The PDK used here is ASAP7 with modified .lib files: the timing, capacitance and power values were changed, while the .lef, .gds and wire RC files are unchanged. All results below are for the modified .lib, and differ from what the original PDK gives.

## config.mk

```make
export PLATFORM = asap7
export DESIGN_NAME = result_collector
export DESIGN_NICKNAME = d
export VERILOG_FILES = /design/src/rtl/result_collector.sv
export SDC_FILE = /design/constraint.sdc
export NUM_CORES = 1
export LEC_CHECK = 0
export ABC_CLOCK_PERIOD_IN_PS = 874
export BUFFER_PORTS_ARGS = -buffer_cell BUFx2_ASAP7_75t_R
export CAP_MARGIN = 10
export CORE_MARGIN = 1
export CORE_UTILIZATION = 55
export CORNER = WC
export DETAILED_ROUTE_END_ITERATION = 8
export PLACE_DENSITY = 0.87
export SETUP_SLACK_MARGIN = 10.0
export SLEW_MARGIN = 15
export SYNTH_ARGS = -nofsm -noshare
export SYNTH_HDL_FRONTEND = slang
export SYNTH_SLANG_ARGS = --single-unit
export WC_NLDM_LIB_FILES = /design/modified/asap7sc7p5t_AO_RVT_SS_nldm_211120.lib /design/modified/asap7sc7p5t_INVBUF_RVT_SS_nldm_220122.lib /design/modified/asap7sc7p5t_OA_RVT_SS_nldm_211120.lib /design/modified/asap7sc7p5t_SIMPLE_RVT_SS_nldm_211120.lib /design/modified/asap7sc7p5t_SEQ_RVT_SS_nldm_220123.lib
```

## constraint.sdc

```tcl
# times in ps, capacitances in fF
create_clock -name clk -period 874 [get_ports clk]
set_input_delay 87.4 -clock clk [delete_from_list [all_inputs] [get_ports clk]]
set_output_delay 87.4 -clock clk [all_outputs]
set_load 0.5 [all_outputs]
```

## src/rtl/result_collector.sv

```systemverilog
// rtl/result_collector.sv - tags finished systolic tiles with their C position and streams them to the result RAM
// Tiles are buffered in a small FIFO plus a registered write stage; occupancy counts both.
module result_collector #(
  parameter int WIDTH          = 16,
  parameter int CHUNK_SIZE     = 4,
  parameter int ROW_SIZE_MAT_C = 5,
  parameter int COL_SIZE_MAT_C = 3,
  parameter int FIFO_DEPTH     = 4,
  parameter int ADDR_WIDTH     = 16,
  parameter int COL_MAJOR      = 0
) (
  input  logic                          clk,
  input  logic                          rst,
  input  logic                          start,
  input  logic                          in_valid,
  input  logic [WIDTH*CHUNK_SIZE-1:0]   in_data,
  output logic                          wr_en,
  output logic [ADDR_WIDTH-1:0]         wr_addr,
  output logic [WIDTH*CHUNK_SIZE-1:0]   wr_data,
  input  logic                          wr_ack,
  output logic                          busy,
  output logic                          done,
  output logic                          overflow,
  output logic [ADDR_WIDTH-1:0]         tile_count
);

  localparam int DW    = WIDTH * CHUNK_SIZE;
  localparam int PTR_W = $clog2(FIFO_DEPTH);
  localparam int CNT_W = PTR_W + 1;
  localparam int MAX   = ROW_SIZE_MAT_C * COL_SIZE_MAT_C;

  typedef enum logic [1:0] {S_IDLE, S_COLLECT, S_DRAIN, S_DONE} state_t;

  state_t state, next_state;

  logic                  prev_valid;
  logic [ADDR_WIDTH-1:0] row_q, col_q, cap_addr;
  logic [PTR_W-1:0]      rd_ptr, wr_ptr;
  logic [CNT_W-1:0]      fifo_cnt, occ;
  logic [ADDR_WIDTH-1:0] mem_addr [FIFO_DEPTH];
  logic [DW-1:0]         mem_data [FIFO_DEPTH];

  logic capture, pop, full, in_collect, push, drop, load, clear, last_tile;

  always_comb begin
    capture    = in_valid & ~prev_valid;
    pop        = wr_en & wr_ack;
    occ        = fifo_cnt + CNT_W'(wr_en);
    full       = (occ == CNT_W'(FIFO_DEPTH));
    in_collect = (state == S_COLLECT);
    push       = capture & in_collect & (~full | pop);
    drop       = capture & ((in_collect & full & ~pop) | (state == S_DRAIN));
    // The write stage refills from the FIFO whenever it is empty or being acknowledged.
    load       = (~wr_en | pop) & (fifo_cnt != '0);
    clear      = start & ((state == S_IDLE) | (state == S_DONE));
    last_tile  = (tile_count == ADDR_WIDTH'(MAX - 1));
    busy       = (state == S_COLLECT) | (state == S_DRAIN);
    done       = (state == S_DONE);
  end

  always_comb begin
    if (COL_MAJOR != 0)
      cap_addr = col_q * ADDR_WIDTH'(ROW_SIZE_MAT_C) + row_q;
    else
      cap_addr = row_q * ADDR_WIDTH'(COL_SIZE_MAT_C) + col_q;
  end

  always_ff @(posedge clk) begin
    if (rst) state <= S_IDLE;
    else     state <= next_state;
  end

  always_comb begin
    next_state = state;
    case (state)
      S_IDLE:    if (start) next_state = S_COLLECT;
      S_COLLECT: if (capture && last_tile) next_state = S_DRAIN;
      S_DRAIN:   if (fifo_cnt == '0 && (!wr_en || pop)) next_state = S_DONE;
      S_DONE:    if (start) next_state = S_COLLECT;
      default:   next_state = S_IDLE;
    endcase
  end

  always_ff @(posedge clk) begin
    if (push) begin
      mem_addr[wr_ptr] <= cap_addr;
      mem_data[wr_ptr] <= in_data;
    end
  end

  always_ff @(posedge clk) begin
    if (rst) begin
      prev_valid <= 1'b0;
      row_q      <= '0;
      col_q      <= '0;
      tile_count <= '0;
      overflow   <= 1'b0;
      rd_ptr     <= '0;
      wr_ptr     <= '0;
      fifo_cnt   <= '0;
      wr_en      <= 1'b0;
      wr_addr    <= '0;
      wr_data    <= '0;
    end else begin
      prev_valid <= in_valid;
      if (clear) begin
        row_q      <= '0;
        col_q      <= '0;
        tile_count <= '0;
        overflow   <= 1'b0;
        rd_ptr     <= '0;
        wr_ptr     <= '0;
        fifo_cnt   <= '0;
        wr_en      <= 1'b0;
      end else begin
        // Dropped tiles still advance the position so later addresses stay correct.
        if (capture && in_collect) begin
          tile_count <= tile_count + ADDR_WIDTH'(1);
          if (col_q == ADDR_WIDTH'(COL_SIZE_MAT_C - 1)) begin
            col_q <= '0;
            row_q <= row_q + ADDR_WIDTH'(1);
          end else begin
            col_q <= col_q + ADDR_WIDTH'(1);
          end
        end
        if (drop) overflow <= 1'b1;
        if (push) wr_ptr <= wr_ptr + PTR_W'(1);
        if (load) begin
          wr_en   <= 1'b1;
          wr_addr <= mem_addr[rd_ptr];
          wr_data <= mem_data[rd_ptr];
          rd_ptr  <= rd_ptr + PTR_W'(1);
        end else if (pop) begin
          wr_en <= 1'b0;
        end
        fifo_cnt <= fifo_cnt + CNT_W'(push) - CNT_W'(load);
      end
    end
  end

endmodule

```

## asap7_excerpts/config.mk

```make
# From asap7/config.mk (excerpt)
# The design's config.mk overrides what is set with ?=.
export DONT_USE_CELLS          = *x1p*_ASAP7* *xp*_ASAP7*
export DONT_USE_CELLS          += SDF* ICG*
export IO_PLACER_H             ?= M4
export IO_PLACER_V             ?= M5
export PLACE_DENSITY ?= 0.60
export MIN_ROUTING_LAYER       ?= M2
export MIN_CLK_ROUTING_LAYER   ?= M4
export MAX_ROUTING_LAYER       ?= M7
```

## asap7_excerpts/tech.lef

```lef
# From asap7/lef/asap7_tech_1x_201209.lef (excerpt)
LAYER M2
  TYPE ROUTING ;
  DIRECTION HORIZONTAL ;
  WIDTH 0.018 ;
  PITCH 0.045 0.036 ;
END M2
LAYER M3
  TYPE ROUTING ;
  DIRECTION VERTICAL ;
  PITCH 0.036 ;
  WIDTH 0.018 ;
END M3
LAYER M4
  TYPE ROUTING ;
  DIRECTION HORIZONTAL ;
  PITCH 0.048 ;
  WIDTH 0.024 ;
END M4
LAYER M5
  TYPE ROUTING ;
  DIRECTION VERTICAL ;
  PITCH 0.048 ;
  WIDTH 0.024 ;
END M5
LAYER M6
  TYPE ROUTING ;
  DIRECTION HORIZONTAL ;
  PITCH 0.064 ;
  WIDTH 0.032 ;
END M6
LAYER M7
  TYPE ROUTING ;
  DIRECTION VERTICAL ;
  PITCH 0.064 ;
  WIDTH 0.032 ;
  TYPE ROUTING ;
  DIRECTION VERTICAL ;
END M7
# From asap7/lef/asap7sc7p5t_28_R_1x_220121a.lef (excerpt)
SITE asap7sc7p5t
  CLASS CORE ;
  SIZE 0.054 BY 0.270 ;
END asap7sc7p5t
```

## asap7_excerpts/setRC.tcl

```tcl
# From asap7/setRC.tcl (excerpt)
# kohm/um and fF/um, for estimates until the routed wires are extracted.
set_layer_rc -layer M2 -resistance 4.62311E-02 -capacitance 1.84542E-01
set_layer_rc -layer M3 -resistance 3.63251E-02 -capacitance 1.53955E-01
set_layer_rc -layer M4 -resistance 2.03083E-02 -capacitance 1.89434E-01
set_layer_rc -layer M5 -resistance 1.93005E-02 -capacitance 1.71593E-01
set_layer_rc -layer M6 -resistance 1.18619E-02 -capacitance 1.76146E-01
set_layer_rc -layer M7 -resistance 1.25311E-02 -capacitance 1.47030E-01
set_wire_rc -signal -resistance 3.23151E-02 -capacitance 1.73323E-01
set_wire_rc -clock -resistance 5.13971E-02 -capacitance 1.44549E-01
```

## asap7_excerpts/modified/cells.lib

```liberty
/* modified .lib: these are not the original PDK's values */
/* Excerpt of the modified library that the flow read. Cells: for some kinds of gate, the type with
   the most instances after synthesis of the first run. Some cells of the worst setup path after
   synthesis of the first run are included. Delay tables are given for some arcs of that path, cut
   to the rows and columns near its slews and loads. Of an arc's conditions, only those that set its
   delay on the path are kept. Further tables are examples, with their first few index points only.
   Units and nominal conditions, the same in each file, are given once. Other cells, attributes and
   tables are omitted. */
/* /design/modified/asap7sc7p5t_AO_RVT_SS_nldm_211120.lib (modified) */
library (asap7sc7p5t_AO_RVT_SS_nldm_211120) {
  delay_model : table_lookup;
  capacitive_load_unit (1,ff);
  leakage_power_unit : "1pW";
  time_unit : "1ps";
  voltage_unit : "1V";
  nom_voltage : 0.63;
  lu_table_template (delay_template_7x7_x1) {
    variable_1 : input_net_transition;
    variable_2 : total_output_net_capacitance;
  }
  power_lut_template (power_template_7x7_x1) {
    variable_1 : input_transition_time;
    variable_2 : total_output_net_capacitance;
  }
  cell (AO21x1_ASAP7_75t_R) {
    area : 0.08748;
    leakage_power () {
      value : 3047.54;
    }
    pin (Y) {
      direction : output;
      function : "(A1 * A2) + (B)";
      internal_power () {
        related_pin : "B";
        when : "(!A1 * !A2)";
        rise_power (power_template_7x7_x1) {
          index_1 ("5, 10, 20");
          index_2 ("0.72, 1.44, 2.88");
          values ( \
            "0.0800904, 0.0827177, 0.0847256", \
            "0.0777704, 0.0804994, 0.0826971", \
            "0.073505, 0.0759196, 0.0786537" \
          );
        }
      }
    }
    pin (A1) {
      direction : input;
      capacitance : 0.529941;
    }
    pin (A2) {
      direction : input;
      capacitance : 0.5441;
    }
    pin (B) {
      direction : input;
      capacitance : 0.545015;
    }
  }
  cell (AOI211x1_ASAP7_75t_R) {
    area : 0.17496;
    pin (Y) {
      direction : output;
      function : "(!A1 * !B * !C) + (!A2 * !B * !C)";
      timing () {
        related_pin : "A2";
        timing_sense : negative_unate;
        timing_type : combinational;
        cell_rise (delay_template_7x7_x1) {
          index_1 ("5, 10, 20, 40");
          index_2 ("2.88, 5.76, 11.52");
          values ( \
            "29.1678, 48.8241, 88.0574", \
            "30.1617, 49.8275, 89.0856", \
            "31.72, 51.4482, 90.7157", \
            "34.398, 54.1871, 93.4826" \
          );
        }
      }
    }
    pin (A1) {
      direction : input;
      capacitance : 0.783553;
    }
    pin (A2) {
      direction : input;
      capacitance : 0.868148;
    }
    pin (B) {
      direction : input;
      capacitance : 0.844719;
    }
    pin (C) {
      direction : input;
      capacitance : 0.931541;
    }
  }
}
/* /design/modified/asap7sc7p5t_INVBUF_RVT_SS_nldm_220122.lib (modified) */
library (asap7sc7p5t_INVBUF_RVT_SS_nldm_211120) {
  lu_table_template (delay_template_7x7_x1) {
    variable_1 : input_net_transition;
    variable_2 : total_output_net_capacitance;
  }
  cell (BUFx2_ASAP7_75t_R) {
    area : 0.0729;
    leakage_power () {
      value : 3243.75;
    }
    pin (Y) {
      direction : output;
      function : "A";
      timing () {
        related_pin : "A";
        timing_sense : positive_unate;
        timing_type : combinational;
        cell_rise (delay_template_7x7_x1) {
          index_1 ("5, 10, 20");
          index_2 ("1.44, 2.88");
          values ( \
            "21.2342, 25.8432", \
            "22.8847, 27.5143", \
            "26.0104, 30.5982" \
          );
        }
      }
    }
    pin (A) {
      direction : input;
      capacitance : 0.501435;
    }
  }
  cell (INVx1_ASAP7_75t_R) {
    area : 0.04374;
    leakage_power () {
      value : 1534.53;
    }
    pin (Y) {
      direction : output;
      function : "!A";
      timing () {
        related_pin : "A";
        timing_sense : negative_unate;
        timing_type : combinational;
        cell_rise (delay_template_7x7_x1) {
          index_1 ("20, 40, 80");
          index_2 ("1.44, 2.88, 5.76");
          values ( \
            "23.2334, 34.0061, 55.3359", \
            "31.1184, 42.8107, 64.2023", \
            "41.7617, 57.9118, 81.8247" \
          );
        }
      }
    }
    pin (A) {
      direction : input;
      capacitance : 0.572978;
    }
  }
}
/* /design/modified/asap7sc7p5t_OA_RVT_SS_nldm_211120.lib (modified) */
library (asap7sc7p5t_OA_RVT_SS_nldm_211120) {
  lu_table_template (delay_template_7x7_x1) {
    variable_1 : input_net_transition;
    variable_2 : total_output_net_capacitance;
  }
  power_lut_template (power_template_7x7_x1) {
    variable_1 : input_transition_time;
    variable_2 : total_output_net_capacitance;
  }
  cell (OA211x2_ASAP7_75t_R) {
    area : 0.11664;
    leakage_power () {
      value : 4399.65;
    }
    pin (Y) {
      direction : output;
      function : "(A1 * B * C) + (A2 * B * C)";
      internal_power () {
        related_pin : "C";
        when : "(!A1 * A2 * B)";
        rise_power (power_template_7x7_x1) {
          index_1 ("5, 10");
          index_2 ("1.44, 2.88, 5.76");
          values ( \
            "0.13411, 0.137624, 0.142621", \
            "0.133479, 0.137004, 0.142047" \
          );
        }
      }
    }
    pin (A1) {
      direction : input;
      capacitance : 0.538496;
    }
    pin (A2) {
      direction : input;
      capacitance : 0.57287;
    }
    pin (B) {
      direction : input;
      capacitance : 0.434281;
    }
    pin (C) {
      direction : input;
      capacitance : 0.446436;
    }
  }
  cell (OA21x2_ASAP7_75t_R) {
    area : 0.10206;
    pin (Y) {
      direction : output;
      function : "(A1 * B) + (A2 * B)";
      timing () {
        related_pin : "A1";
        timing_sense : positive_unate;
        timing_type : combinational;
        cell_rise (delay_template_7x7_x1) {
          index_1 ("20, 40");
          index_2 ("1.44, 2.88, 5.76");
          values ( \
            "33.4217, 38.915, 48.5462", \
            "39.636, 45.1101, 54.6676" \
          );
        }
      }
    }
    pin (A1) {
      direction : input;
      capacitance : 0.610476;
    }
    pin (A2) {
      direction : input;
      capacitance : 0.64608;
    }
    pin (B) {
      direction : input;
      capacitance : 0.632614;
    }
  }
}
/* /design/modified/asap7sc7p5t_SIMPLE_RVT_SS_nldm_211120.lib (modified) */
library (asap7sc7p5t_SIMPLE_RVT_SS_nldm_211120) {
  lu_table_template (delay_template_7x7_x1) {
    variable_1 : input_net_transition;
    variable_2 : total_output_net_capacitance;
  }
  cell (AND2x2_ASAP7_75t_R) {
    area : 0.08748;
    leakage_power () {
      value : 5104.12;
    }
    pin (Y) {
      direction : output;
      function : "(A * B)";
      timing () {
        related_pin : "A";
        timing_sense : positive_unate;
        timing_type : combinational;
        cell_rise (delay_template_7x7_x1) {
          index_1 ("5, 10, 20");
          index_2 ("1.44, 2.88");
          values ( \
            "24.9318, 29.9309", \
            "26.1882, 31.1848", \
            "28.4962, 33.4773" \
          );
        }
      }
    }
    pin (A) {
      direction : input;
      capacitance : 0.429596;
    }
    pin (B) {
      direction : input;
      capacitance : 0.470772;
    }
  }
  cell (FAx1_ASAP7_75t_R) {
    area : 0.20412;
    leakage_power () {
      value : 3017.77;
    }
    pin (CON) {
      direction : output;
      function : "(!A * !B) + (!A * !CI) + (!B * !CI)";
    }
    pin (SN) {
      direction : output;
      function : "(A * B * !CI) + (A * !B * CI) + (!A * B * CI) + (!A * !B * !CI)";
      timing () {
        related_pin : "B";
        timing_sense : non_unate;
        timing_type : combinational;
        cell_fall (delay_template_7x7_x1) {
          index_1 ("40, 80, 160");
          index_2 ("2.88, 5.76, 11.52");
          values ( \
            "109.031, 180.234, 322.403", \
            "118.757, 190.009, 331.779", \
            "138.936, 210.283, 351.404" \
          );
        }
      }
    }
    pin (A) {
      direction : input;
      capacitance : 1.66461;
    }
    pin (B) {
      direction : input;
      capacitance : 1.82137;
    }
    pin (CI) {
      direction : input;
      capacitance : 1.38214;
    }
  }
  cell (NAND2x1_ASAP7_75t_R) {
    area : 0.08748;
    leakage_power () {
      value : 1948.01;
    }
    pin (Y) {
      direction : output;
      function : "(!A) + (!B)";
      timing () {
        related_pin : "B";
        timing_sense : negative_unate;
        timing_type : combinational;
        cell_fall (delay_template_7x7_x1) {
          index_1 ("40, 80");
          index_2 ("1.44, 2.88");
          values ( \
            "21.0742, 28.4504", \
            "27.4061, 37.6058" \
          );
        }
      }
    }
    pin (A) {
      direction : input;
      capacitance : 1.08213;
    }
    pin (B) {
      direction : input;
      capacitance : 1.0816;
    }
  }
  cell (NOR2x1_ASAP7_75t_R) {
    area : 0.08748;
    leakage_power () {
      value : 1866.49;
    }
    pin (Y) {
      direction : output;
      function : "(!A * !B)";
    }
    pin (A) {
      direction : input;
      capacitance : 1.32569;
    }
    pin (B) {
      direction : input;
      capacitance : 1.34747;
    }
  }
  cell (NOR3x1_ASAP7_75t_R) {
    area : 0.16038;
    pin (Y) {
      direction : output;
      function : "(!A * !B * !C)";
      timing () {
        related_pin : "B";
        timing_sense : negative_unate;
        timing_type : combinational;
        cell_fall (delay_template_7x7_x1) {
          index_1 ("40, 80, 160");
          index_2 ("1.44, 2.88, 5.76");
          values ( \
            "37.6483, 47.0043, 64.4494", \
            "51.7248, 63.939, 83.2407", \
            "71.9887, 88.5297, 115.074" \
          );
        }
      }
    }
    pin (A) {
      direction : input;
      capacitance : 1.74368;
    }
    pin (B) {
      direction : input;
      capacitance : 1.69024;
    }
    pin (C) {
      direction : input;
      capacitance : 1.62662;
    }
  }
  cell (OR3x1_ASAP7_75t_R) {
    area : 0.08748;
    leakage_power () {
      value : 2319.36;
    }
    pin (Y) {
      direction : output;
      function : "(A) + (B) + (C)";
      timing () {
        related_pin : "C";
        timing_sense : positive_unate;
        timing_type : combinational;
        cell_fall (delay_template_7x7_x1) {
          index_1 ("20, 40");
          index_2 ("0.72, 1.44, 2.88");
          values ( \
            "33.7916, 37.8219, 44.4126", \
            "36.4719, 40.4974, 47.0657" \
          );
        }
      }
    }
    pin (A) {
      direction : input;
      capacitance : 0.576638;
    }
    pin (B) {
      direction : input;
      capacitance : 0.536448;
    }
    pin (C) {
      direction : input;
      capacitance : 0.536995;
    }
  }
  cell (XNOR2x2_ASAP7_75t_R) {
    area : 0.16038;
    leakage_power () {
      value : 5346.33;
    }
    pin (Y) {
      direction : output;
      function : "(A * B) + (!A * !B)";
    }
    pin (A) {
      direction : input;
      capacitance : 1.24502;
    }
    pin (B) {
      direction : input;
      capacitance : 1.18513;
    }
  }
  cell (XOR2x2_ASAP7_75t_R) {
    area : 0.16038;
    pin (Y) {
      direction : output;
      function : "(A * !B) + (!A * B)";
      timing () {
        related_pin : "B";
        timing_sense : negative_unate;
        timing_type : combinational;
        when : "A";
        cell_rise (delay_template_7x7_x1) {
          index_1 ("20, 40, 80, 160, 320");
          index_2 ("1.44, 2.88, 5.76, 11.52");
          values ( \
            "64.483, 71.7225, 84.1851, 107.255", \
            "72.5193, 79.7389, 92.2223, 115.283", \
            "84.504, 91.7054, 104.21, 127.231", \
            "101.454, 108.737, 121.22, 144.263", \
            "124.55, 131.827, 144.384, 167.528" \
          );
        }
      }
    }
    pin (A) {
      direction : input;
      capacitance : 1.16921;
    }
    pin (B) {
      direction : input;
      capacitance : 1.2436;
    }
  }
}
/* /design/modified/asap7sc7p5t_SEQ_RVT_SS_nldm_220123.lib (modified) */
library (asap7sc7p5t_SEQ_RVT_SS_nldm_220123) {
  lu_table_template (delay_template_7x7) {
    variable_1 : input_net_transition;
    variable_2 : total_output_net_capacitance;
  }
  power_lut_template (passive_power_template_7x1) {
    variable_1 : input_transition_time;
  }
  cell (DFFHQNx1_ASAP7_75t_R) {
    area : 0.2916;
    leakage_power () {
      value : 3368.62;
    }
    pin (QN) {
      direction : output;
      function : "IQN";
      timing () {
        related_pin : "CLK";
        timing_sense : non_unate;
        timing_type : rising_edge;
        cell_fall (delay_template_7x7) {
          index_1 ("5, 10");
          index_2 ("2.88, 5.76, 11.52");
          values ( \
            "68.6503, 83.1204, 106.832", \
            "70.0348, 84.509, 108.216" \
          );
        }
      }
    }
    pin (CLK) {
      direction : input;
      capacitance : 0.437705;
      internal_power () {
        when : "(!D * !QN)";
        fall_power (passive_power_template_7x1) {
          index_1 ("5, 10, 20");
          values ( \
            "0.356529, 0.354867, 0.351631" \
          );
        }
      }
    }
    pin (D) {
      direction : input;
      capacitance : 0.514231;
    }
    ff (IQN,IQNN) {
      clocked_on : "CLK";
      next_state : "!D";
    }
  }
}
```

The following results are with the modified .lib, not the original.
== Word level (Yosys, flattened, before mapping) ==
Memories as Yosys holds them, arrays and structs flattened. A register that Yosys moved wholly into a read port is not among the register bits.
Cells that the tools add are included.
Storage, ports and cells
  register bits after elaboration: 60
  output and inout port bits: 100
  input bits: 69
  memories: 2
  word-level logic and storage cells: 73
  memory bits (writable): 320
Cells by class
  muxes and demuxes: 9
  reductions and logical operators: 14
  add/subtract/negate cells: 9
  eq/ne operators: 9
  bitwise operators: 19
  $mul: 1
Memory list
  mem_data: depth 4, bits a word 64, read ports 1, clocked after memory_dff 1, write ports 1, line 41  | logic [DW-1:0] mem_data [FIFO_DEPTH];
  mem_addr: depth 4, bits a word 16, read ports 1, clocked after memory_dff 1, write ports 1, line 40  | logic [ADDR_WIDTH-1:0] mem_addr [FIFO_DEPTH];
Operators by type and width (count)
  adder 16 x 1 -> 16 bit (second input constant): 3
  adder 16 bit: 1
  == test 16 x 2 -> 1 bit (second input constant): 1
  == test 16 x 4 -> 1 bit (second input constant): 1
  multiplier 16 x 2 -> 16 bit (second input constant): 1
  2-to-1 mux 16 bit: 1
  AND 1 bit: 9
  adder 3 x 1 -> 3 bit: 2
  2-to-1 mux 2 bit: 3
  inequality test 2 x 1 -> 1 bit (second input constant): 3
  one-hot mux 2 bit (3 select lines): 1
  NOT 1 bit: 5
  OR 1 bit: 5
  adder 2 x 1 -> 2 bit (second input constant): 2
  == test 2 bit (second input constant): 2
  2-to-1 mux 1 bit: 4
  AND reduction 2 bit: 2
  OR reduction 2 bit: 2
  == test 3 bit (second input constant): 1
  logical AND 1 bit: 3
  zero test 3 bit: 1
  AND reduction 3 bit: 1
  nonzero test 3 bit: 1
  subtractor 3 x 1 -> 3 bit: 1
  other kinds (5): 5

== Logic depth before layout (Yosys ltp) ==
Gate-level depths: netlist of the first run.
  word-level depth: 7
  mapped depth: 11
  mapped depth without buffers: 10

== Worst setup path before layout of the first run ==
OpenSTA, ideal clock, no wires.
  path kind: register to register
  start point: register row_q[9]
  end point: memory mem_addr[2][11]
  data required time: 852.6 ps
  setup time: 21.4 ps
  buffers on the path: 0
  clock period less this slack: 648.9 ps
  stages on the path, launching flop included: 10
  path slack: 225.1 ps
  arrival time: 627.5 ps
  cells stage by stage: DFFHQNx1 -> INVx1 -> FAx1 -> XOR2x2 -> NAND2x1 -> OR3x1 -> AOI211x1 -> NOR3x1 -> XOR2x2 -> OA21x2
On the way
  word-level cells in the longest chain between the ends: 2
Ends and longest elaborated chain
  start: declaration: line 37  | logic [ADDR_WIDTH-1:0] row_q, col_q, cap_addr;
  start signal: assignment: line 121  | row_q <= row_q + ADDR_WIDTH'(1);
  multiplier 16 x 2 -> 16 bit: line 65  | cap_addr = row_q * ADDR_WIDTH'(COL_SIZE_MAT_C) + col_q;
  adder 16 bit: line 65
  end: declaration: line 40
No other way between the ends.

== Worst setup path in the final report of the first run ==
Ends and elaborated chain as after synthesis.

== Use of the excerpt's cells after synthesis of the first run ==
Instances and area
  DFFHQNx1: count 460, total area 134.136 µm²
  INVx1: count 293, total area 12.816 µm²
  AO21x1: count 284, total area 24.844 µm²
  OA211x2: count 229, total area 26.711 µm²
  NAND2x1: count 221, total area 19.333 µm²
  NOR2x1: count 208, total area 18.196 µm²
  BUFx2: count 147, total area 10.716 µm²
  AND2x2: count 141, total area 12.335 µm²
  OR3x1: count 115, total area 10.060 µm²
  OA21x2: count 50, total area 5.103 µm²
  XNOR2x2: count 31, total area 4.972 µm²
  AOI211x1: count 25, total area 4.374 µm²
  FAx1: count 15, total area 3.062 µm²
  XOR2x2: count 14, total area 2.245 µm²
  NOR3x1: count 2, total area 0.321 µm²
  types not in the excerpt (23): count 177, total area 20.485 µm²
  total: count 2412, total area 309.708 µm²

== Cell delays on the worst setup path before layout of the first run ==
OpenSTA, ideal clock, no wires.
Launch
  path kind: register to register
  launch clock arrival: 0.0 ps
Arc by arc
  DFFHQNx1: timing arc CLK->QN, transitions rise->fall, input transition 0.0 ps, load capacitance 3.11 fF, arc delay 68.4 ps, output arrival 68.4 ps
  INVx1: timing arc A->Y, transitions fall->rise, input transition 43.4 ps, load capacitance 3.48 fF, arc delay 48.6 ps, output arrival 117.1 ps
  FAx1: timing arc B->SN, transitions rise->fall, input transition 67.2 ps, load capacitance 4.23 fF, arc delay 149.1 ps, output arrival 266.2 ps
  XOR2x2: timing arc B->Y, transitions fall->rise, input transition 111.6 ps, load capacitance 4.33 fF, arc delay 104.7 ps, output arrival 370.9 ps
  NAND2x1: timing arc B->Y, transitions rise->fall, input transition 51.5 ps, load capacitance 2.17 fF, arc delay 27.0 ps, output arrival 397.9 ps
  OR3x1: timing arc C->Y, transitions fall->fall, input transition 31.3 ps, load capacitance 0.87 fF, arc delay 36.1 ps, output arrival 434.0 ps
  AOI211x1: timing arc A2->Y, transitions fall->rise, input transition 15.0 ps, load capacitance 3.14 fF, arc delay 32.7 ps, output arrival 466.7 ps
  NOR3x1: timing arc B->Y, transitions rise->fall, input transition 57.6 ps, load capacitance 1.88 fF, arc delay 47.1 ps, output arrival 513.8 ps
  XOR2x2: timing arc B->Y, transitions fall->rise, input transition 47.0 ps, load capacitance 2.46 fF, arc delay 79.7 ps, output arrival 593.5 ps
  OA21x2: timing arc A1->Y, transitions rise->rise, input transition 33.2 ps, load capacitance 0.51 fF, arc delay 34.0 ps, output arrival 627.5 ps
End of the path
  arrival time: 627.5 ps
  data required time: 852.6 ps
  path slack: 225.1 ps

The following results are with the modified .lib, not the original.
==> results.tsv, run 1 <==
stage	metric	value	unit
outcome	status	completed	
floorplanning	fp.dieW	25.7	um
global_route	grt_util_m3	0.215	
detailed_routing	routed_wl	5.89	mm
synth	synth.net_count	2496	
worst_setup_path	reg2reg_slack	175	ps
timing	drv_slew	0	
floorplanning	core-area	556	sq um
global_route	grt_pass1_vias	19400	
place	port_buffers	168	
synth	ys_types	38	
detailed_routing	viasPerCell	7.71	
synth	synth_cells	2412	
timing	setup_viol	0	
floorplanning	core.rowCount	87	
timing	min_period	699	ps
synth	netlist.area_leader.share	0.433	
worst_setup_path	crit_type	reg2reg	
timing	tightest_slew	270	ps
worst_setup_path	r2r_end	mem_addr[2][11]	
worst_setup_path	critPathArrivalTime	801	ps
worst_setup_path	cp.required	976	ps
detailed_routing	firstDrtPassIters	4	
clock_tree	clk_path_buf_depth	3	
place	dp.cells	2614	
detailed_routing	drt_iter0_drc	505	
worst_setup_path	r2r_cells	9	
synth	synthTopCellsByArea	DFFHQNx1 43%, OA211x2 8.6%, AO21x1 8.0%, NAND2x1 6.2%, NOR2x1 5.9%	
timing	rsz0062_at_grt	no	
timing	fin_setup_tns	0	ps
worst_setup_path	crit_fanout	5	
floorplanning	die-area	662	sq um
timing	max_freq	1430	MHz
floorplanning	die_y	25.7	um
global_route	grt.busiest_layer	M2	
cells_and_area	syn_to_final_growth	7.53	%
clock_tree	insertion_delay	124	ps
min_path	hp-start	rst	
floorplanning	start_util	0.557	
synth	synth_flop_cell	DFFHQNx1	
cells_and_area	stdcell_count	2725	
global_route	grt_use_m4	0.0236	
detailed_routing	drtAntennaViolNets	0	
clock_tree	cts_root_buf	BUFx8	
synth	ys_ff_latch	460	
synth	ys_seq_area_frac	0.433	
synth	synth_top_area_cell	DFFHQNx1	
timing	clock_skew	15.0	ps
power_and_ir_drop	powerDensity	4590	nW/um^2
cells_and_area	drive_above_1_share	0.328	
clock_tree	clock_sinks	460	
cells_and_area	diodes	0	
synth	synth_async_sr_flop_share	0	
min_path	holdPathStages	3	
worst_setup_path	endpoint_kind	register	
place	gp_congestion	0.581	
min_path	hold_path_end	state[1]	
global_route	grt_pass1_wl	9.44	mm
power_and_ir_drop	peakVddDrop	2.26	mV
global_route	grt_max_degree	86	
detailed_routing	vias	21000	
detailed_routing	drc_errors	0	
synth	postSynthAreaPerCell	0.128	sq um
worst_setup_path	cp-start-kind	register	
timing	hold_violations	0	
global_route	grt-ovfl-total	0	
worst_setup_path	r2r_start	row_q[9]	
clock_tree	cts_buffers	26	
timing	max-slew-margin-rel	0.156	
min_path	min_path_type	in2reg	
synth	syn_area	310	sq um
global_route	use_m2	0.252	
cells_and_area	nets	2617	
timing	finalCritPeriodShare	0.799	
synth	yosysWarnings	1	
place	hpwl	3.76	mm
flow_run	cap_violations	0	
global_route	track_usage	0.104	
power_and_ir_drop	p_leak	7070	nW
clock_tree	htree_levels	1	
floorplanning	io_pins	169	
detailed_routing	wl_per_cell	2.16	um
clock_tree	cts_tree	done	
clock_tree	clk_pin_slew	22	ps
[cells in the final DEF, fill, tap and decap left out, drive strengths merged, types with 5 or more instances in the layout]
master,synthesis,layout
OA31,5,5
OR3,115,115
BUF,168,297
MAJ,10,10
OR2,29,29
OR5,12,12
OA21,50,50
XNOR2,33,33
AOI211,25,25
OR4,13,13
FA,15,15
INV,293,301
DFFHQN,460,460
AND2,141,141
OA211,229,229
AND3,38,38
XOR2,14,14
AO21,284,284
OAI21,11,11
NOR2,208,208
NAND2,221,221
AO31,8,8
AOI21,6,6
AND4,7,7
[per-stage QoR]
| stage | power [mW] | util | hold slack [ps] | setup WS, ps | instance area, sq um |
|---|---|---|---|---|---|
| 2_1_floorplan | 1.03 | - | 74.8 | 225 | 310 |
| 3_3_place_gp | 1.12 | 0.571 | 76.3 | 202 | 317 |
| 3_5_place_dp | 1.12 | 0.571 | 76.3 | 180 | 317 |
| 4_1_cts | 1.53 | 0.599 | 0.181 | 180 | 333 |
| 5_1_grt | 1.58 | 0.599 | 3.19 | 145 | 333 |
| 6_report | 1.53 | 0.599 | 8.75 | 175 | 333 |
[Yosys cell counts, drive strengths merged (14+ instances only)]
cell / count
XOR2: 14
NAND2: 221
XNOR2: 33
OR2: 29
FA: 15
INV: 293
AND2: 141
AND3: 38
OA21: 50
OR3: 115
BUF: 168
AO21: 284
NOR2: 208
DFFHQN: 460
OA211: 229
AOI211: 25
[sequential cells by signal, summed over array words and instances (netlist names)]
| name | count |
|---|---|
| wr_ptr | 2 |
| prev_valid | 1 |
| state | 2 |
| mem_addr | 64 |
| fifo_cnt | 3 |
| wr_en | 1 |
| wr_data | 64 |
| col_q | 16 |
| rd_ptr | 2 |
| wr_addr | 16 |
| row_q | 16 |
| overflow | 1 |
| tile_count | 16 |
| mem_data | 256 |
[metal layers]
metal / routed length [um] / share of wire / vias up
M1: - / - / 8162
M2: 2230 / 0.38 / 11500
M3: 2870 / 0.49 / 1254
M4: 640 / 0.11 / 149
M5: 145 / 0.025 / 0
M6: 0 / 0 / 0
M7: 0 / 0 / -
[worst max-delay path: stages (launching register included)]
cell	delay, ps
DFFHQNx1	76
INVx1	51
FAx1	164
XOR2x2	112
NAND2x1	30
OR3x1	37
AOI211x1	36
NOR3x1	52
XOR2x2	83
OA21x2	37
[what timing repair did]
item,CTS,global route
gates resized for setup,0,0
hold endpoints to repair,177,1
hold buffers,64,1
setup buffers,0,0
[worst max path at each step]
stage                   from         endpoint  slack (ps)  cells past startpoint
finish              row_q[9]  mem_addr[2][11]         175                      9
global route        row_q[9]  mem_addr[2][11]         145                      9
CTS                 row_q[9]  mem_addr[2][11]         180                      9
detailed placement  row_q[9]  mem_addr[3][11]         180                      9
global placement    row_q[9]  mem_addr[3][11]         202                      9
floorplan           row_q[9]  mem_addr[2][11]         225                      9
[area by class of cell]
type,count,area (sq um)
repair buffers,261,19.7
clock inverters,10,1.37
well taps,174,5.07
multi-input cells,1491,150
clock buffers,36,9.89
flip-flops and latches,460,134
inverters,293,12.9
fillers,2503,223
[where the power goes]
part	switching, mW	leakage [nW]	internal (mW)
clock network	0.169	401	0.242
logic	0.230	5230	0.276
registers	0.0655	1450	0.541
total	0.464	7070	1.06
[cells by family (layout without fill, tap and decap cells)]
kind of cell               count (synthesis)  in the layout  synth area share
AOI/OAI and AO/OA                        628            628             0.218
xor gates and xnor gates                  47             47            0.0244
adders and majority gates                 25             25            0.0141
buffers and inverters                    461            600            0.0830
DFF                                      460            460             0.433
and+or+nand+nor                          791            791             0.227
No activity file was read; power rests on OpenSTA's default activity.
==> run 2, diff against run 1 <==
--- a/config.mk
+++ b/config.mk
@@ -5,7 +5,7 @@
 export SDC_FILE = /design/constraint.sdc
 export NUM_CORES = 1
 export LEC_CHECK = 0
-export ABC_CLOCK_PERIOD_IN_PS = 874
+export ABC_CLOCK_PERIOD_IN_PS = 730
 export BUFFER_PORTS_ARGS = -buffer_cell BUFx2_ASAP7_75t_R
 export CAP_MARGIN = 10
 export CORE_MARGIN = 1
==> constraint.sdc (replaced) <==
# times in ps, capacitances in fF
create_clock -name clk -period 730 [get_ports clk]
set_input_delay 73 -clock clk [delete_from_list [all_inputs] [get_ports clk]]
set_output_delay 73 -clock clk [all_outputs]
set_load 0.5 [all_outputs]
The following results are with the modified .lib, not the original.
==> run 2 against run 1 <==
Highest routed layer unchanged. Die area unchanged. Design area up 0.37%. Core utilization up 0.22 points. Clock skew down 1.5 ps. Register-to-register slack worse by 140 ps. Sequential power up 19%. Count of clock-buffer cells in the layout up 7. Fmax up 1.1%. Combinational power up 20%. Clock power up 24%. Via count down 0.45%.
==> results.tsv, run 2 (synthesized netlist as in run 1, its figures left out) <==
stage	metric	value	unit
cells_and_area	top_regs	mem_data x256, mem_addr x64, wr_data x64	
flow_run	cap_violations	0	
cells_and_area	fillers	2568	
floorplanning	io_pins	169	
worst_setup_path	r2r_cells	9	
place	hpwl	3.81	mm
worst_setup_path	crit_type	reg2reg	
timing	setup_viol	0	
global_route	grt_max_degree	102	
cells_and_area	largest_register_ffs	256	
timing	finalCritPeriodShare	0.947	
detailed_routing	drc_errors	0	
floorplanning	core-area	556	sq um
clock_tree	ctsResizeCount	0	
place	gp_congestion	0.558	
clock_tree	cts_setup_buffers	0	
detailed_routing	drt_iter0_drc	576	
timing	tightest_slew	303	ps
cells_and_area	stdcell_count	2734	
cells_and_area	nets	2624	
cells_and_area	top_register	mem_data	
clock_tree	cts_tree	done	
floorplanning	fp.dieW	25.7	um
timing	clock_skew	13.4	ps
timing	hold_violations	0	
detailed_routing	viasPerCell	7.66	
floorplanning	start_util	0.557	
global_route	grt-ovfl-total	0	
power_and_ir_drop	p_leak	7130	nW
timing	max_freq	1450	MHz
detailed_routing	routed_wl	5.93	mm
timing	fin_setup_tns	0	ps
cells_and_area	drive_above_1_share	0.330	
worst_setup_path	crit_fanout	5	
clock_tree	clk_path_buf_depth	3	
place	dp.cells	2616	
floorplanning	die_y	25.7	um
place	port_buffers	168	
cells_and_area	layout_commonest_cell	DFFHQNx1	
detailed_routing	route.m4.wl	666	um
floorplanning	core.rowCount	87	
global_route	track_usage	0.106	
clock_tree	insertion_delay	121	ps
detailed_routing	wl_per_cell	2.17	um
floorplanning	die-area	662	sq um
min_path	min_path_type	in2reg	
detailed_routing	vias	20900	
timing	min_period	691	ps
clock_tree	clk_pin_slew	22	ps
worst_setup_path	cp-start-kind	register	
timing	rsz0062_at_grt	no	
cells_and_area	syn_to_final_growth	7.93	%
cells_and_area	diodes	0	
outcome	status	completed	
detailed_routing	drtAntennaViolNets	0	
min_path	holdPathStages	3	
power_and_ir_drop	peakVddDrop	2.47	mV
cells_and_area	most-common-layout-cells	458 x DFFHQNx1, 289 x INVx1, 283 x AO21x1	
detailed_routing	dr_wl_m3	2.96	mm
clock_tree	clock_sinks	460	
worst_setup_path	endpoint_kind	register	
detailed_routing	drt-m2-wl	2.18	mm
timing	layout_setup_ws	38.8	ps
detailed_routing	firstDrtPassIters	4	
clock_tree	cts_buffers	26	
clock_tree	htree_levels	1	
global_route	grt_pass1_vias	19500	
timing	drv_slew	0	
worst_setup_path	critPathArrivalTime	791	ps
place	place_ws	38.5	ps
global_route	grt_pass1_wl	9.48	mm
timing	max-slew-margin-rel	0.0523	
worst_setup_path	cp.required	830	ps
clock_tree	cts_root_buf	BUFx8	
power_and_ir_drop	powerDensity	5540	nW/um^2
-- run 2: changes by cell type in the layout (fill, tap and decap cells not counted), moves of 2 or more --
cell    delta
BUFx10     +4
BUFx6f     +4
INVx5      -2
BUFx3      -2
BUFx2      +3
INVx3      -2
BUFx5      +2
BUFx4f     +3
-- run 2: layer usage --
layer  part of all wire  global-route usage
M6                    0                   0
M2                 0.37               0.252
M5                0.023              0.0171
M4                 0.11              0.0208
M7                    0                   0
M3                 0.50               0.221
-- run 2: final cells by class --
cell class	count	area [sq um]	area share
Clock buffer	43	10.9	0.0327
Clock inverter	5	0.700	0.00209
Inverter	293	12.9	0.0387
Multi-Input combinational cell	1491	150	0.448
Sequential cell	460	134	0.401
Tap cell	174	5.07	0.0152
Timing Repair Buffer	268	20.6	0.0615
-- run 2: path summary, 6_finish.rpt --
check,endpoint,slack (ps),start
min,mem_data[3][14],7,in_data[14]
max,mem_addr[3][11],39,row_q[9]
min reg2reg,mem_data[1][34],77,mem_data[1][34]
max reg2reg,mem_addr[3][11],39,row_q[9]
-- run 2: power by group --
part	internal, mW	total [mW]	switching (mW)
Combinational	0.333	0.614	0.276
Sequential	0.648	0.726	0.0774
Clock	0.312	0.511	0.200
-- run 2: per-stage QoR --
stage          hold WS [ps]  utilization  total power [mW]  instance area [sq um]
6_report               6.51        0.602              1.85                    334
3_3_place_gp           76.3        0.571              1.34                    317
5_1_grt                1.18        0.602              1.91                    334
2_1_floorplan          74.8            -              1.24                    310
4_1_cts                2.72        0.601              1.85                    334
3_5_place_dp           76.5        0.571              1.35                    317
-- run 2: repair_timing --
item / CTS / global route
hold buffers: 67 / 1
endpoints found under the hold margin: 179 / 1
setup endpoints to repair: 0 / 2
-- run 2: critical path, stage by stage (launching register included) --
cell,delay [ps]
DFFHQNx1,78
INVx1,52
FAx1,155
XOR2x2,109
NAND2x1,31
OR3x1,37
AOI211x1,38
NOR3x1,54
XOR2x2,82
OA21x2,36
==> run 3, diff against run 2 <==
--- a/config.mk
+++ b/config.mk
@@ -14,6 +14,7 @@
 export DETAILED_ROUTE_END_ITERATION = 8
 export PLACE_DENSITY = 0.87
 export SETUP_SLACK_MARGIN = 10.0
+export SKIP_CTS_REPAIR_TIMING = 1
 export SLEW_MARGIN = 15
 export SYNTH_ARGS = -nofsm -noshare
 export SYNTH_HDL_FRONTEND = slang
==> constraint.sdc (replaced) <==
# times in ps, capacitances in fF
create_clock -name clk -period 730 [get_ports clk]
set_input_delay 36.5 -clock clk [delete_from_list [all_inputs] [get_ports clk]]
set_output_delay 36.5 -clock clk [all_outputs]
set_load 0.5 [all_outputs]
The following results are with the modified .lib, not the original.
==> run 3 against run 2 <==
Setup slack improved by 5.1 ps. Sequential power about the same. Register-to-register slack improved by 5 ps. Critical path depth decreased by 1. Die area unchanged. Critical path type unchanged. Largest cell class unchanged. Largest power group unchanged. Highest routed layer unchanged.
==> results.tsv, run 3 (synthesized netlist as in run 1, its figures left out) <==
stage	metric	value	unit
outcome	status	completed	
detailed_routing	viasPerCell	7.53	
place	place_area	317	sq um
power_and_ir_drop	power_frac_seq	0.392	
worst_setup_path	cp.required	830	ps
global_route	grt_max_degree	102	
timing	hold_violations	0	
detailed_routing	dr_wl_m3	3.20	mm
cells_and_area	largest_register_ffs	256	
worst_setup_path	cp_common_cell	OA21x2	
floorplanning	die-area	662	sq um
place	port_buffers	168	
cells_and_area	top_register	mem_data	
global_route	grt-ovfl-total	0	
detailed_routing	routed_wl	6.28	mm
power_and_ir_drop	p_leak	7490	nW
worst_setup_path	critPathArrivalTime	786	ps
worst_setup_path	crit_fanout	9	
worst_setup_path	r2r_cells	8	
cells_and_area	syn_to_final_growth	12.6	%
clock_tree	insertion_delay	120	ps
timing	clock_skew	13.6	ps
timing	rsz0062_at_grt	no	
clock_tree	clk_path_buf_depth	3	
power_and_ir_drop	powerDensity	5320	nW/um^2
power_and_ir_drop	internal_power	1.28	mW
worst_setup_path	crit_family	adder cells	
timing	fin_setup_tns	0	ps
cells_and_area	top_regs	mem_data x256, mem_addr x64, wr_data x64	
power_and_ir_drop	power_frac_comb	0.353	
detailed_routing	drtAntennaViolNets	0	
worst_setup_path	slowest_delay	207	ps
detailed_routing	wl_per_cell	2.14	um
detailed_routing	route.m4.wl	706	um
flow_run	cap_violations	0	
worst_setup_path	worstPathBufferInverterCount	1	
floorplanning	core-area	556	sq um
timing	min_period	686	ps
global_route	grt_pass1_vias	19200	
cells_and_area	fin_area	349	sq um
detailed_routing	drt_iter0_drc	623	
worst_setup_path	crit_type	reg2reg	
timing	max_freq	1460	MHz
cells_and_area	diodes	0	
global_route	grt_pass1_wl	9.40	mm
floorplanning	start_util	0.557	
clock_tree	clock_sinks	460	
floorplanning	core.rowCount	87	
clock_tree	htree_levels	1	
worst_setup_path	cp-endpoint	mem_addr[1][11]	
worst_setup_path	path_depth	8	
worst_setup_path	endpoint_kind	register	
place	hpwl	3.83	mm
power_and_ir_drop	peakVddDrop	2.39	mV
timing	drv_slew	0	
global_route	track_usage	0.105	
detailed_routing	vias	22100	
min_path	holdPathStages	4	
detailed_routing	firstDrtPassIters	4	
power_and_ir_drop	switching_share	0.305	
cells_and_area	layout_commonest_cell	DFFHQNx1	
detailed_routing	drc_errors	0	
timing	finalCritPeriodShare	0.940	
power_and_ir_drop	switchingPower	0.566	mW
worst_setup_path	startpoint	row_q[5]	
cells_and_area	most-common-layout-cells	458 x DFFHQNx1, 453 x BUFx2, 289 x INVx1	
worst_setup_path	cp_slowest_cell	FAx1	
clock_tree	cts_tree	done	
cells_and_area	nets	2827	
floorplanning	io_pins	169	
cells_and_area	drive_above_1_share	0.379	
worst_setup_path	reg2reg_slack	44	ps
floorplanning	fp.dieW	25.7	um
timing	tightest_slew	253	ps
power_and_ir_drop	power_frac_clock	0.254	
detailed_routing	drt-m2-wl	2.23	mm
timing	setup_viol	0	
clock_tree	cts_root_buf	BUFx8	
worst_setup_path	r2r_start	row_q[5]	
worst_setup_path	path_cells	INVx1 -> FAx1 -> OA21x2 -> OA221x2 -> AOI211x1 -> NOR3x1 -> XOR2x2 -> OA21x2	
worst_setup_path	r2r_end	mem_addr[1][11]	
floorplanning	die_y	25.7	um
place	gp_congestion	0.558	
min_path	min_path_type	in2reg	
cells_and_area	fillers	2441	
clock_tree	cts_buffers	26	
worst_setup_path	cp-start-kind	register	
timing	max-slew-margin-rel	0.209	
clock_tree	clk_pin_slew	21	ps
==> run 3: cell count changes in the layout (fill, tap and decap cells not counted), moves of 2 or more <==
cell,change
BUFx2,+204
BUFx10,-4
INVx3,-4
BUFx4f,-3
BUFx3,+2
CKINVDCx5p33,+2
==> run 3: stage by stage <==
stage	power [mW]	instances	utilization	setup slack [ps]	hold slack, ps
floorplan	1.24	2412	-	81.1	44.6
global placement	1.34	2617	0.571	55.3	71.4
detailed placement	1.35	2617	0.571	35.4	71.3
CTS	1.81	2660	0.591	33.4	-57.3
global route	1.91	2932	0.628	13.0	1.53
finish	1.85	2932	0.628	43.9	6.33
==> run 3: worst min path at each step <==
stage / startpoint / to / slack (ps)
2_1_floorplan: in_data[37] / mem_data[2][37] / 45
3_3_place_gp: in_data[44] / mem_data[2][44] / 71
3_5_place_dp: in_data[20] / mem_data[0][20] / 71
4_1_cts: in_data[5] / mem_data[2][5] / -57
5_1_grt: rst / tile_count[5] / 2
6_report: rst / tile_count[4] / 6
==> run 3: worst register-to-register path, stage by stage, from the launching register on <==
cell	delay, ps
DFFHQNx1	82
INVx1	60
FAx1	207
OA21x2	61
OA221x2	47
AOI211x1	40
NOR3x1	53
XOR2x2	82
OA21x2	36
==> run 3: cell type report <==
cell class,instances,area (sq um),area share
Clock buffer,38,9.55,0.0274
Clock inverter,5,1.21,0.00347
Inverter,293,12.9,0.0371
Multi-Input combinational cell,1491,150,0.430
Sequential cell,460,134,0.385
Tap cell,174,5.07,0.0145
Timing Repair Buffer,471,35.9,0.103
==> run 3: per-layer routing <==
metal	global-route usage	share of wire
M7	0	0
M6	0	0
M2	0.246	0.35
M4	0.0242	0.11
M3	0.218	0.51
M5	0.0187	0.024
==> run 3: power by group through the flow <==
| stage | sequential (mW) | combinational, mW | clock [mW] |
|---|---|---|---|
| final | 0.728 | 0.656 | 0.471 |
| after global routing | 0.734 | 0.686 | 0.489 |
| after CTS | 0.728 | 0.610 | 0.472 |
| after detailed placement | 0.742 | 0.605 | 0 |
| after global placement | 0.739 | 0.596 | 0 |
| after floorplan | 0.730 | 0.507 | 0 |
